### src/rtl/pipe_stage_reg_pkg.sv
// pipe_stage_reg_pkg: shared stall-bus indices, NOP encodings and stage actions for pipeline registers
package pipe_stage_reg_pkg;
  localparam int STALL_BUS_W = 6;
  localparam int STAGE_IF = 0;
  localparam int STAGE_ID = 1;
  localparam int STAGE_EX = 2;
  localparam int STAGE_MEM = 3;
  localparam int STAGE_WB = 4;
  localparam logic ENABLED = 1'b1;
  localparam logic DISABLED = 1'b0;
  localparam logic TRUE = 1'b1;
  localparam logic FALSE = 1'b0;
  localparam logic [3:0] ALU_NOP = 4'd0;
  localparam logic [4:0] NOP_REG_ADDR = 5'd0;
  localparam logic ZERO = 1'b0;
  typedef enum logic [1:0] {ACT_LOAD, ACT_BUBBLE, ACT_HOLD, ACT_FLUSH} act_e;
endpackage

### src/rtl/pipe_stage_reg_sat_counter.sv
// sat_counter: saturating event counter with synchronous clear
module sat_counter #(
  parameter int CNT_W = 16
) (
  input  logic             clk,
  input  logic             rst,
  input  logic             clr,
  input  logic             inc,
  output logic [CNT_W-1:0] count
);
  always_ff @(posedge clk)
    if (rst || clr) count <= '0;
    else if (inc && count != '1) count <= count + 1'b1;
endmodule

### src/rtl/pipe_stage_reg.sv
// pipe_stage_reg: inter-stage pipeline register with stall/flush/bubble control and perf counters
module pipe_stage_reg
  import pipe_stage_reg_pkg::*;
#(
  parameter int DATA_W = 72,
  parameter int ADDR_W = 5,
  parameter int NSRC = 2,
  parameter int STALL_W = 6,
  parameter int STAGE = 2,
  parameter logic [DATA_W-1:0] NOP_DATA = '0,
  parameter int CNT_W = 16
) (
  input  logic                   clk,
  input  logic                   rst,
  input  logic [STALL_W-1:0]     stall,
  input  logic                   flush,
  input  logic                   clr_cnt,
  input  logic                   in_valid,
  input  logic [DATA_W-1:0]      in_data,
  input  logic [ADDR_W-1:0]      in_rd,
  input  logic                   in_regwe,
  input  logic [NSRC*ADDR_W-1:0] in_srcaddr,
  input  logic [NSRC-1:0]        in_srcen,
  output logic                   out_valid,
  output logic [DATA_W-1:0]      out_data,
  output logic [ADDR_W-1:0]      out_rd,
  output logic                   out_regwe,
  output logic [NSRC*ADDR_W-1:0] out_srcaddr,
  output logic [NSRC-1:0]        out_srcen,
  output logic [CNT_W-1:0]       bubble_cnt,
  output logic [CNT_W-1:0]       flush_cnt,
  output logic [CNT_W-1:0]       hold_cnt
);
  if (STAGE + 1 >= STALL_W) begin : g_bad_stage
    $error("pipe_stage_reg: STAGE+1 must be below STALL_W");
  end
  logic up, dn;
  act_e act;
  assign up = stall[STAGE];
  assign dn = stall[STAGE+1];
  // up=0 with dn=1 is illegal upstream; it falls through to LOAD
  always_comb act = flush ? ACT_FLUSH : (up && !dn) ? ACT_BUBBLE : !up ? ACT_LOAD : ACT_HOLD;
  always_ff @(posedge clk)
    if (rst || act == ACT_FLUSH || act == ACT_BUBBLE) begin
      out_valid   <= FALSE;
      out_data    <= NOP_DATA;
      out_rd      <= '0;
      out_regwe   <= DISABLED;
      out_srcaddr <= '0;
      out_srcen   <= '0;
    end else if (act == ACT_LOAD) begin
      out_valid   <= in_valid;
      out_data    <= in_valid ? in_data : NOP_DATA;
      out_rd      <= in_valid ? in_rd : '0;
      out_regwe   <= in_regwe & in_valid;
      out_srcaddr <= in_valid ? in_srcaddr : '0;
      out_srcen   <= in_srcen & {NSRC{in_valid}};
    end
  sat_counter #(.CNT_W(CNT_W)) u_bubble (.clk(clk), .rst(rst), .clr(clr_cnt), .inc(act == ACT_BUBBLE), .count(bubble_cnt));
  sat_counter #(.CNT_W(CNT_W)) u_flush  (.clk(clk), .rst(rst), .clr(clr_cnt), .inc(act == ACT_FLUSH),  .count(flush_cnt));
  sat_counter #(.CNT_W(CNT_W)) u_hold   (.clk(clk), .rst(rst), .clr(clr_cnt), .inc(act == ACT_HOLD),   .count(hold_cnt));
endmodule
### config.mk
export PLATFORM = asap7
export DESIGN_NAME = pipe_stage_reg
export DESIGN_NICKNAME = d
export VERILOG_FILES = /design/src/rtl/pipe_stage_reg_pkg.sv /design/src/rtl/pipe_stage_reg_sat_counter.sv /design/src/rtl/pipe_stage_reg.sv
export SDC_FILE = /design/constraint.sdc
export NUM_CORES = 1
export LEC_CHECK = 0
export BUFFER_PORTS_ARGS = -buffer_cell BUFx3_ASAP7_75t_R
export CORE_AREA = 1 1 14.9 15.1
export CORNER = TC
export DETAILED_ROUTE_END_ITERATION = 16
export DIE_AREA = 0 0 15.9 16.1
export PLACE_DENSITY = 0.81
export REMOVE_ABC_BUFFERS = 1
export SLEW_MARGIN = 20
export SYNTH_ARGS = -nofsm -noshare
export SYNTH_HDL_FRONTEND = slang
export SYNTH_SLANG_ARGS = --single-unit
export TNS_END_PERCENT = 30
### constraint.sdc
# times in ps, capacitances in fF
create_clock -name clk -period 300 [get_ports clk]
set_clock_uncertainty 10 [all_clocks]
set_input_delay 75 -clock clk [delete_from_list [all_inputs] [get_ports clk]]
set_output_delay 75 -clock clk [all_outputs]
set_load 1 [all_outputs]
# Word-level counts from Yosys, hierarchy flattened
# Cells that the tools add are included.
[word_totals]
input_bits = 101
output_inout_bits = 139
wordCells = 35
ff_bits = 139
[classes]
bitwise_logic = 2
n_mux = 6
n_addsub = 3
eq_ne = 6
n_reduce_logical = 9
[op_table]
columns = ["operator", "n"]
rows = [
  ["72-bit two-way mux", 1],
  ["16-bit by 1-bit adder with 16-bit output, second input constant", 3],
  ["16-bit inequality test, second input constant", 3],
  ["10-bit two-way mux", 1],
  ["2-bit two-way mux", 3],
  ["5-bit two-way mux", 1],
  ["2-bit equality test, second input constant", 2],
  ["1-bit logical AND", 4],
  ["1-bit logical OR", 3],
  ["2-bit AND", 1],
  ["2-bit by 1-bit equality test with 1-bit output, second input constant", 1],
  ["2-bit zero test", 1],
  ["1-bit AND", 1],
  ["1-bit zero test", 1],
]

# Logic depth before layout (Yosys ltp)
# Gate-level depths: netlist of run 1.
[logic_depth]
depth_word = 7
ltp_mapped = 7
depth_no_buf = 4

# Hierarchy
# A second synthesis of run 1 with hierarchy kept.
[hier_totals]
cells_unflattened = 808
area_unflattened_um2 = 99.902
[by_module_without_submodules]
columns = ["mod", "area_per_inst_um2", "instances", "cells_each", "seq_area_each_um2"]
rows = [
  ["pipe_stage_reg", 60.974, 1, 499, 26.536],
  ["sat_counter", 12.976, 3, 103, 4.666],
]

# Worst setup path before layout of run 1
# OpenSTA, ideal clock, no wires.
[synth_path]
kind = "flip-flop to flip-flop"
from = "register u_bubble.count[3]"
to = "register u_bubble.count[14]"
t_required_ps = 269.1
stages_incl_launch_ff = 6
setup_time_ps = 20.9
arrival_ps = 250.7
setup_slack_ps = 18.4
path_buffers = 1
period_less_slack_ps = 281.6
cell_sequence = "DFFHQNx1 -> OR5x1 -> OR4x1 -> BUFx6f -> OR5x1 -> OAI21x1"
[synth_between]
elab_chain_len = 2
elab_cells_between_ends = 3
classes_between = "1 x add/sub; 1 x eq/ne; 1 x reduce/logical"
[synth_lines]
columns = ["item", "line_no", "source"]
rows = [
  ["start, declared", "pipe_stage_reg_sat_counter.sv:9", "output logic [CNT_W-1:0] count"],
  ["start signal, assigned", "pipe_stage_reg_sat_counter.sv:13", "else if (inc && count != '1) count <= count + 1'b1;"],
  ["parallel branches: the longest is 2 deep, another holds 16-bit by 1-bit adder with 16-bit output", "--", ""],
]
# Several ways; the timed one is not identified.
# A chain may end at the register's enable or synchronous reset.

# Worst setup path in the final report of run 1
[layout_path]
from = "register u_bubble.count[9]"
to = "output bubble_cnt[9]"
[layout_lines]
columns = ["item", "line_no", "source"]
rows = [
  ["end, declared", "pipe_stage_reg.sv:30", "output logic [CNT_W-1:0] bubble_cnt,"],
]
# No word-level cell between the ends.

==> run summary, run 1 <==
share of layout cells above drive strength 1: 41.80%
PD cells: 10160 mW/mm2
setup slack after layout: 11.69 ps
Num CTS Buffers: 17
Worst VDD drop: 3.729 mV
share of the yosys chip area belonging to registers: 40.50%
M3 WL: 1002 um
Synth top area share: 40.50%
Mapped Cells: 831
Yosys reg bits: 139
cell with the most instances after synthesis: INVx1
Worst R2R End: u_bubble.count[15]
nature of the critical path endpoint: primary output
dpl hpwl: 1734 um
CTS Root Cell: BUFx4
max-slew violations: 0
area of the core: 190.4 um2
CP startpoint kind: flip-flop
global router's overall resource usage: 10.64%
Final Setup Violations: 0
Hold Slack: 11.26 ps
RSZ-0062 raised after global routing: no
Vias: 8125
min Tclk post-route: 288.3 ps
M4 wire length: 300 um
Routed Wire Length: 2295 um
endpoints failing hold: 0
top cells by count, synth: INVx1, DFFHQNx1, AND3x1
Max clock buf depth: 2
period utilization: 96.10%
initial core utilization: 52.58%
Slew HR: 68.12%
hold endpoint: u_bubble.count[13]
reg-to-reg critical path startpoint: u_bubble.count[4]
Ys Warns: 1
hold depth: 3
most frequently used flop master after synthesis: DFFHQNx1
Leakage Power: 144.5 nW
port buffer count: 235
Synth area leader: DFFHQNx1
GPL Wtd Cong: 0.5603
R2R setup slack: 13 ps
Synth area leaders: DFFHQNx1, OA21x2, AND3x1
pin count of the biggest net entering global routing: 56
Crit Path Category: reg -> out
Die X: 15.90 um
# rows: 51
fill count: 985
DR vias/cell: 6.743
Detailed Routing Iterations Pass 1: 3
CTS tree: built
die area: 256.0 um2
Post-Syn Area: 100.1 um2
clock sink total: 139
H-tree depth: 4
Slew @ Worst Pin: 102.0 ps
Req. time, crit path: 215 ps
Reg clk slew, reported paths: 16 ps
synthesized area per cell: 0.1204 um2
total grt overflow: 0
Iter 0 DRT Violations: 183
max_cap viols: 0
share of synthesized registers carrying an async set or reset: 0%
status: complete, no violations
worst skew pair latency: 84 ps
highest metal used: M5
synth unique cells: 30
first-pass GRT wire length: 3586 um
vias in the first global route: 7527
Final ANT Viol Nets: 0
routed len/inst: 1.905 um
Ports: 240
Hold Crit Class: in -> reg
M2 WL: 885 um
DP Worst Slack: 11.80 ps
Hold Path Origin: clr_cnt
crit path DAT: 203 ps
post-layout net count: 1191
Worst Path Max Fanout: 3
cts hold-fix bufs: 0
Max Freq: 3.468 GHz
Die H: 16.10 um
# DRC: 0
layout overhead on the synthesized area: 32.45%
R2R depth: 5
antenna cell count: 0
[flip-flops by register name, indices dropped and copies added (netlist names)]
signal and flops:
out_srcen 2, out_rd 5, u_flush.count 16, out_valid 1, out_regwe 1, out_data 72
u_bubble.count 16, out_srcaddr 10, u_hold.count 16
[cell usage in the layout (no fill, tap or decap), types with 14 or more instances in the layout]
| cell type | count |
|---|---|
| BUFx3 | 281 |
| INVx1 | 146 |
| DFFHQNx1 | 139 |
| AND3x1 | 107 |
| NOR2x1 | 104 |
| OA21x2 | 97 |
| OR3x1 | 26 |
| OR4x1 | 21 |
| AO21x1 | 18 |
| BUFx10 | 18 |
| BUFx6f | 18 |
| NOR3x1 | 14 |
[area by class of cell]
cell class | count | area, um2 | share of cell area (%)
Tap cell | 102 | 2.974 | 2.243
Inverter | 147 | 6.444 | 4.861
Clock inverter | 6 | 0.7873 | 0.5939
Clock buffer | 26 | 6.153 | 4.641
Timing Repair Buffer | 299 | 27.21 | 20.52
Sequential cell | 139 | 40.53 | 30.57
Multi-Input combinational cell | 486 | 48.48 | 36.57
[power breakdown]
group          switching (mW)  internal [mW]
Sequential            0.00300          0.556
Combinational          0.0499         0.0531
Clock                   0.238          0.447
[worst max-delay path, stage by stage, from the launching register on]
cell      delay [ps]
DFFHQNx1          55
BUFx3             25
INVx1             18
BUFx3             23
[stage by stage]
step                area, um2  TNS [ps]  total power, mW  util [%]  std cells
CTS                     132.6         0            1.352     69.64       1205
floorplan               95.44    -43738           0.6230         -        772
global placement        125.6         0           0.6801     65.99       1173
global route            132.6         0            1.372     69.65       1205
detailed placement      125.6         0           0.6806     65.99       1173
finish                  132.6         0            1.347     69.65       1205
[cell families (layout without fill, tap and decap cells)]
group	after synthesis	in the layout	synth area share (%)
and+or+nand+nor	327	327	30.90
AOI/OAI and AO/OA	159	159	17.54
buffers and inverters	206	478	11.07
DFF	139	139	40.50
[worst max-delay path by stage]
stage	from	to	slack, ps	cells after the start
2_1_floorplan	stall[2]	out_valid	-487	2
3_3_place_gp	flush	u_hold.count[10]	13	5
3_5_place_dp	flush	u_bubble.count[4]	12	6
4_1_cts	u_hold.count[12]	hold_cnt[12]	8	3
5_1_grt	u_hold.count[5]	hold_cnt[5]	2	3
6_report	u_bubble.count[9]	bubble_cnt[9]	12	3
[metal layers]
layer  up-vias  GRT usage, %
M2        4181         25.68
M7           -             0
M5           0         3.388
M1        3278             -
M6           0             0
M4         122         4.272
M3         544         19.23
[timing repair]
item / 4_1_cts / 5_1_grt
setup endpoints to repair: 0 / 1
setup buffers: 0 / 0
gates resized for setup: 0 / 1
Note: power is estimated with default switching activity, not from simulation.
==> run 2, diff against run 1 <==
Settings changed: SYNTH_HIERARCHICAL set to 1, SYNTH_MINIMUM_KEEP_SIZE set to 0.
==> run 2 against run 1 <==
  * Sequential share of layout area rose by 1.2 points
  * Power down 4.7%
  * First-iteration DRC count decreased by 23%
  * Final area fell by 3.7%
  * Register-to-register slack better by 15 ps
  * Largest power group unchanged
==> run summary, run 2 <==
status: complete, no violations
synthesized area per cell: 0.1236 um2
main combinational cell family by area after synthesis: simple AND/OR/NAND/NOR gates
Num CTS Buffers: 17
share of synthesized registers carrying an async set or reset: 0%
Slew @ Worst Pin: 117.1 ps
Worst VDD drop: 4.233 mV
Hold Slack: 15.71 ps
synth unique cells: 27
# rows: 51
Yosys reg bits: 139
Largest Register: out_data
Vias: 7580
pin count of the biggest net entering global routing: 72
Die H: 16.10 um
Mapped Cells: 808
share of the yosys chip area belonging to registers: 40.57%
PD cells: 10050 mW/mm2
min Tclk post-route: 290.3 ps
global router's overall resource usage: 10.51%
Ports: 240
Crit path largest cell delay: 55 ps
share of layout cells above drive strength 1: 41.65%
routing usage on M3: 18.75%
period utilization: 96.77%
Layout Cells excl Fill: 1156
CTS Root Cell: BUFx4
routed len/inst: 1.904 um
Final Setup Violations: 0
Hold Crit Class: in -> reg
fill count: 941
post-layout net count: 1142
Synth area leaders: DFFHQNx1, AND3x1, OA21x2
most frequently used flop master after synthesis: DFFHQNx1
Leakage Power: 136.6 nW
port buffer count: 235
crit path DAT: 205 ps
Post-Syn Area: 99.90 um2
initial core utilization: 52.48%
Max Freq: 3.445 GHz
nature of the critical path endpoint: primary output
Detailed Routing Iterations Pass 1: 4
cell with the most instances after synthesis: INVx1
max_cap viols: 0
Crit Path Category: reg -> out
endpoints failing hold: 0
layout overhead on the synthesized area: 27.83%
top cells by count, synth: INVx1, DFFHQNx1, AND3x1
Adder-Cell Fraction of Synth Area: 0%
aggregate negative setup slack: 0 ps
Synth top area share: 40.57%
most frequent cells in the layout: BUFx3, INVx1, DFFHQNx1
most used cell, CP: BUFx3
H-tree depth: 4
Reg clk slew, reported paths: 18 ps
dpl hpwl: 1671 um
DP Worst Slack: 0.9734 ps
Die X: 15.90 um
setup slack after layout: 9.683 ps
Max clock buf depth: 2
R2R setup slack: 29 ps
layer with the highest usage: M2
Synth area leader: DFFHQNx1
RSZ-0062 raised after global routing: no
Worst Path Max Fanout: 5
Iter 0 DRT Violations: 141
Slew HR: 63.41%
most common cell after layout, fill and taps aside: BUFx3
XOR/XNOR share of the synthesized area: 0%
Final ANT Viol Nets: 0
antenna cell count: 0
Final Util: 67.09%
GPL Wtd Cong: 0.5708
GRT M2 Usage: 22.04%
setup bufs post-CTS: 0
first-pass GRT wire length: 3458 um
max reg flops: 72
Ys Warns: 35
total grt overflow: 0
worst skew pair latency: 83 ps
vias in the first global route: 7200
clock sink total: 139
DR vias/cell: 6.557
CTS tree: built
CP max-delay cell: DFFHQNx1
CP startpoint kind: flip-flop
# DRC: 0
M4 Track Usage GR: 7.559%
Routed Wire Length: 2201 um
area of the core: 190.4 um2
crit-path cells: BUFx3, INVx1, BUFx3
Req. time, crit path: 215 ps
die area: 256.0 um2
Placed Cells: 1124
max-slew violations: 0
Compound-Gate Fraction of Synth Area: 18.33%
Simple-Gate Fraction of Synth Area: 29.00%
[run 2: changes by cell type after synthesis, moves of 4 or more]
cell / previous run / this run
AND3x1: 107 / 116
AND4x1: 7 / 0
AND5x1: 12 / 3
AO31x2: 2 / 12
BUFx12f: 0 / 10
BUFx2: 51 / 38
BUFx6f: 4 / 0
NOR3x1: 14 / 9
OAI21x1: 11 / 3
OR5x1: 12 / 6
[run 2: layout make-up]
class / instances / area [um2] / area share (%)
Timing Repair Buffer: 265 / 24.17 / 18.93
Sequential cell: 139 / 40.53 / 31.74
Tap cell: 102 / 2.974 / 2.329
Inverter: 147 / 6.459 / 5.058
Multi-Input combinational cell: 471 / 47.28 / 37.02
Clock buffer: 25 / 5.380 / 4.213
Clock inverter: 7 / 0.9040 / 0.7078
[run 2: metrics by stage]
step                      total power [mW]  instance area, um2
after detailed placement            0.6767               121.4
after global placement              0.6761               121.4
final                                1.284               127.7
after global routing                 1.311               127.7
after floorplan                     0.6217               94.25
after CTS                            1.290               127.7
[run 2: final timing paths]
| kind | start | to | cells after the start |
|---|---|---|---|
| worst min-delay path | in_data[12] | out_data[12] | 3 |
| worst max-delay path | u_flush/count[12] | flush_cnt[12] | 3 |
| worst min register to register | u_hold/count[10] | u_hold/count[10] | 1 |
| worst max register to register | u_flush/count[4] | u_flush/count[1] | 4 |
[run 2: critical path, delay by kind of cell (launching register included)]
kind | cells | cell delay [ps]
buf+inv | 3 | 67
flops | 1 | 55
[run 2: what timing repair did]
| action | CTS | global route |
|---|---|---|
| gates resized for setup | 0 | 2 |
| setup endpoints to repair | 0 | 2 |
| hold buffers | 0 | 0 |
[run 2: cell families (layout without fill, tap and decap cells)]
family	Yosys count	in the layout
AND/OR/NAND/NOR	313	313
buffers and inverters	198	444
AO/OA/AOI/OAI	158	158
flip-flops	139	139
[run 2: per-layer routing]
metal	routed length [um]	share of wire (%)
M7	0	0
M4	341	15
M2	790	36
M3	955	43
M6	0	0
M5	113	5.1
[run 2: power by group]
group | internal [mW] | leakage [nW] | switching, mW | total (mW)
Combinational | 0.0511 | 97.1 | 0.0476 | 0.0988
Sequential | 0.556 | 30.4 | 0.00308 | 0.559
Clock | 0.388 | 8.99 | 0.238 | 0.626
==> run 3, diff against run 2 <==
Settings changed: ABC_AREA set to 1, CORE_AREA 1 1 14.9 15.1 to 1 1 15.9 16.1, DIE_AREA 0 0 15.9 16.1 to 0 0 16.9 17.1, PLACE_DENSITY 0.81 to 0.82, SKIP_CTS_REPAIR_TIMING set to 1.
==> run 3 against run 2 <==
  * Area after synthesis is 20% higher
  * Critical endpoint is now flush_cnt[8]
  * Hold slack better by 1.1 ps
  * Critical path depth stayed put
  * Combinational power is 47% higher
  * Sequential power hardly changed
  * Critical path type unchanged
  * Register-to-register slack worse by 11 ps
  * Power is 0.68% lower
==> run summary, run 3 <==
Reg clk slew, reported paths: 18 ps
synthesized area per cell: 0.1167 um2
# DRC: 0
Detailed Routing Iterations Pass 1: 3
# rows: 55
most used cell, CP: BUFx3
CP max-delay cell: DFFHQNx1
crit path DAT: 205 ps
period utilization: 96.72%
global router's overall resource usage: 10.95%
fill count: 1184
routed len/inst: 1.832 um
max-slew violations: 0
R2R depth: 7
CP delay by family, top: buffers and inverters
Iter 0 DRT Violations: 90
DP Area: 143.1 um2
Vias: 8830
clock sink total: 139
WP buf/inv: 3
die area: 289.0 um2
Synth top area share: 33.68%
Die H: 17.10 um
GPL Wtd Cong: 0.5611
min Tclk post-route: 290.2 ps
critical path startpoint: u_flush/count[8]
total grt overflow: 0
Ys Warns: 35
Synth area leaders: DFFHQNx1, AOI21x1, NAND2x1
CP startpoint kind: flip-flop
area of the core: 220.5 um2
layout overhead on the synthesized area: 24.04%
max reg flops: 72
status: complete, no violations
antenna cell count: 0
Die X: 16.90 um
Worst VDD drop: 4.247 mV
Critical Path End: flush_cnt[8]
initial core utilization: 54.57%
top cells by count, synth: INVx1, NAND2x1, DFFHQNx1
endpoints failing hold: 0
most common cell after layout, fill and taps aside: BUFx3
worst skew pair latency: 83 ps
Slew HR: 41.94%
Num CTS Buffers: 17
first-pass GRT wire length: 4147 um
Synth area leader: DFFHQNx1
port buffer count: 235
Hold Crit Class: in -> reg
overall power: 1.275 mW
RSZ-0062 raised after global routing: no
routing usage on M3: 21.53%
DR vias/cell: 6.262
pin count of the biggest net entering global routing: 92
share of synthesized registers carrying an async set or reset: 0%
synth unique cells: 22
Worst Path Max Fanout: 4
share of the yosys chip area belonging to registers: 33.68%
cell with the most instances after synthesis: INVx1
Routed Wire Length: 2583 um
Worst R2R End: u_flush/count[4]
most frequently used flop master after synthesis: DFFHQNx1
layer with the highest usage: M2
PD cells: 8543 mW/mm2
vias in the first global route: 8687
nature of the critical path endpoint: primary output
Final ANT Viol Nets: 0
final standard cell area without fillers: 149.3 um2
Crit path largest cell delay: 57 ps
Req. time, crit path: 215 ps
max_cap viols: 0
share of layout cells above drive strength 1: 36.77%
Mapped Cells: 1031
reg-to-reg critical path startpoint: u_flush/count[0]
CTS tree: built
Ports: 240
aggregate negative setup slack: 0 ps
M4 Track Usage GR: 6.563%
post-layout net count: 1388
Post-Syn Area: 120.3 um2
most frequent cells in the layout: BUFx3, INVx1, NAND2x1
H-tree depth: 4
Final Util: 67.68%
Largest Register: out_data
Final Setup Violations: 0
R2R setup slack: 18 ps
Crit Path Category: reg -> out
dpl hpwl: 1972 um
Max clock buf depth: 2
Max Freq: 3.446 GHz
Yosys reg bits: 139
Leakage Power: 149.2 nW
Levels on crit path: 3
crit-path cells: BUFx3, INVx1, BUFx3
Slew @ Worst Pin: 185.8 ps
GRT M2 Usage: 22.48%
CTS Root Cell: BUFx4
-- run 3: area by class of cell --
type	instances	area, um2	area share [%]
Clock buffer	20	4.214	2.823
Clock inverter	12	1.837	1.231
Inverter	175	7.844	5.255
Multi-Input combinational cell	669	65.35	43.78
Sequential cell	139	40.53	27.16
Tap cell	110	3.208	2.149
Timing Repair Buffer	285	26.27	17.60
-- run 3: kinds of logic after synthesis --
group           after synthesis  share of synthesized area (%)
xor+xnor                      3                         0.3999
buf+inv                     223                          12.01
flops                       139                          33.68
compound gates              269                          23.54
simple gates                397                          30.36
-- run 3: worst min-delay path by stage --
| stage | slack (ps) | cells after the start | start | end |
|---|---|---|---|---|
| final | 17 | 4 | in_data[0] | out_data[0] |
| after global routing | 11 | 4 | in_rd[0] | out_rd[0] |
| after CTS | 14 | 4 | in_srcaddr[4] | out_srcaddr[4] |
| after detailed placement | 50 | 1 | u_hold/count[15] | u_hold/count[15] |
| after global placement | 50 | 1 | u_hold/count[15] | u_hold/count[15] |
| after floorplan | 47 | 1 | u_bubble/count[15] | u_bubble/count[15] |
-- run 3: layer usage --
| metal | vias up | share of wire, % | wire (um) |
|---|---|---|---|
| M3 | 495 | 47 | 1226 |
| M7 | - | 0 | 0 |
| M5 | 2 | 3.6 | 94 |
| M6 | 0 | 0 | 0 |
| M2 | 4515 | 36 | 921 |
| M4 | 131 | 13 | 340 |
| M1 | 3687 | - | - |
-- run 3: worst min-delay path, delay by kind of cell --
| kind | cells | cell delay [ps] |
|---|---|---|
| AND/OR/NAND/NOR | 2 | 27 |
| AO/OA/AOI/OAI | 1 | 9 |
| buffers and inverters | 1 | 13 |
-- run 3: per-stage QoR --
step           std cells  hold slack (ps)  worst slack, ps
3_5_place_dp        1378            50.38            1.363
4_1_cts             1410            13.91           -3.887
6_report            1410            16.78            9.828
5_1_grt             1410            11.44          0.07851
2_1_floorplan        983            47.18           -96.58
3_3_place_gp        1378            49.65            5.260
-- run 3: report_power, final --
| group | leakage, nW | total [mW] | internal (mW) | switching, mW |
|---|---|---|---|---|
| registers | 30.4 | 0.559 | 0.556 | 0.00280 |
| clock network | 7.84 | 0.571 | 0.318 | 0.254 |
| logic | 111 | 0.145 | 0.0693 | 0.0758 |
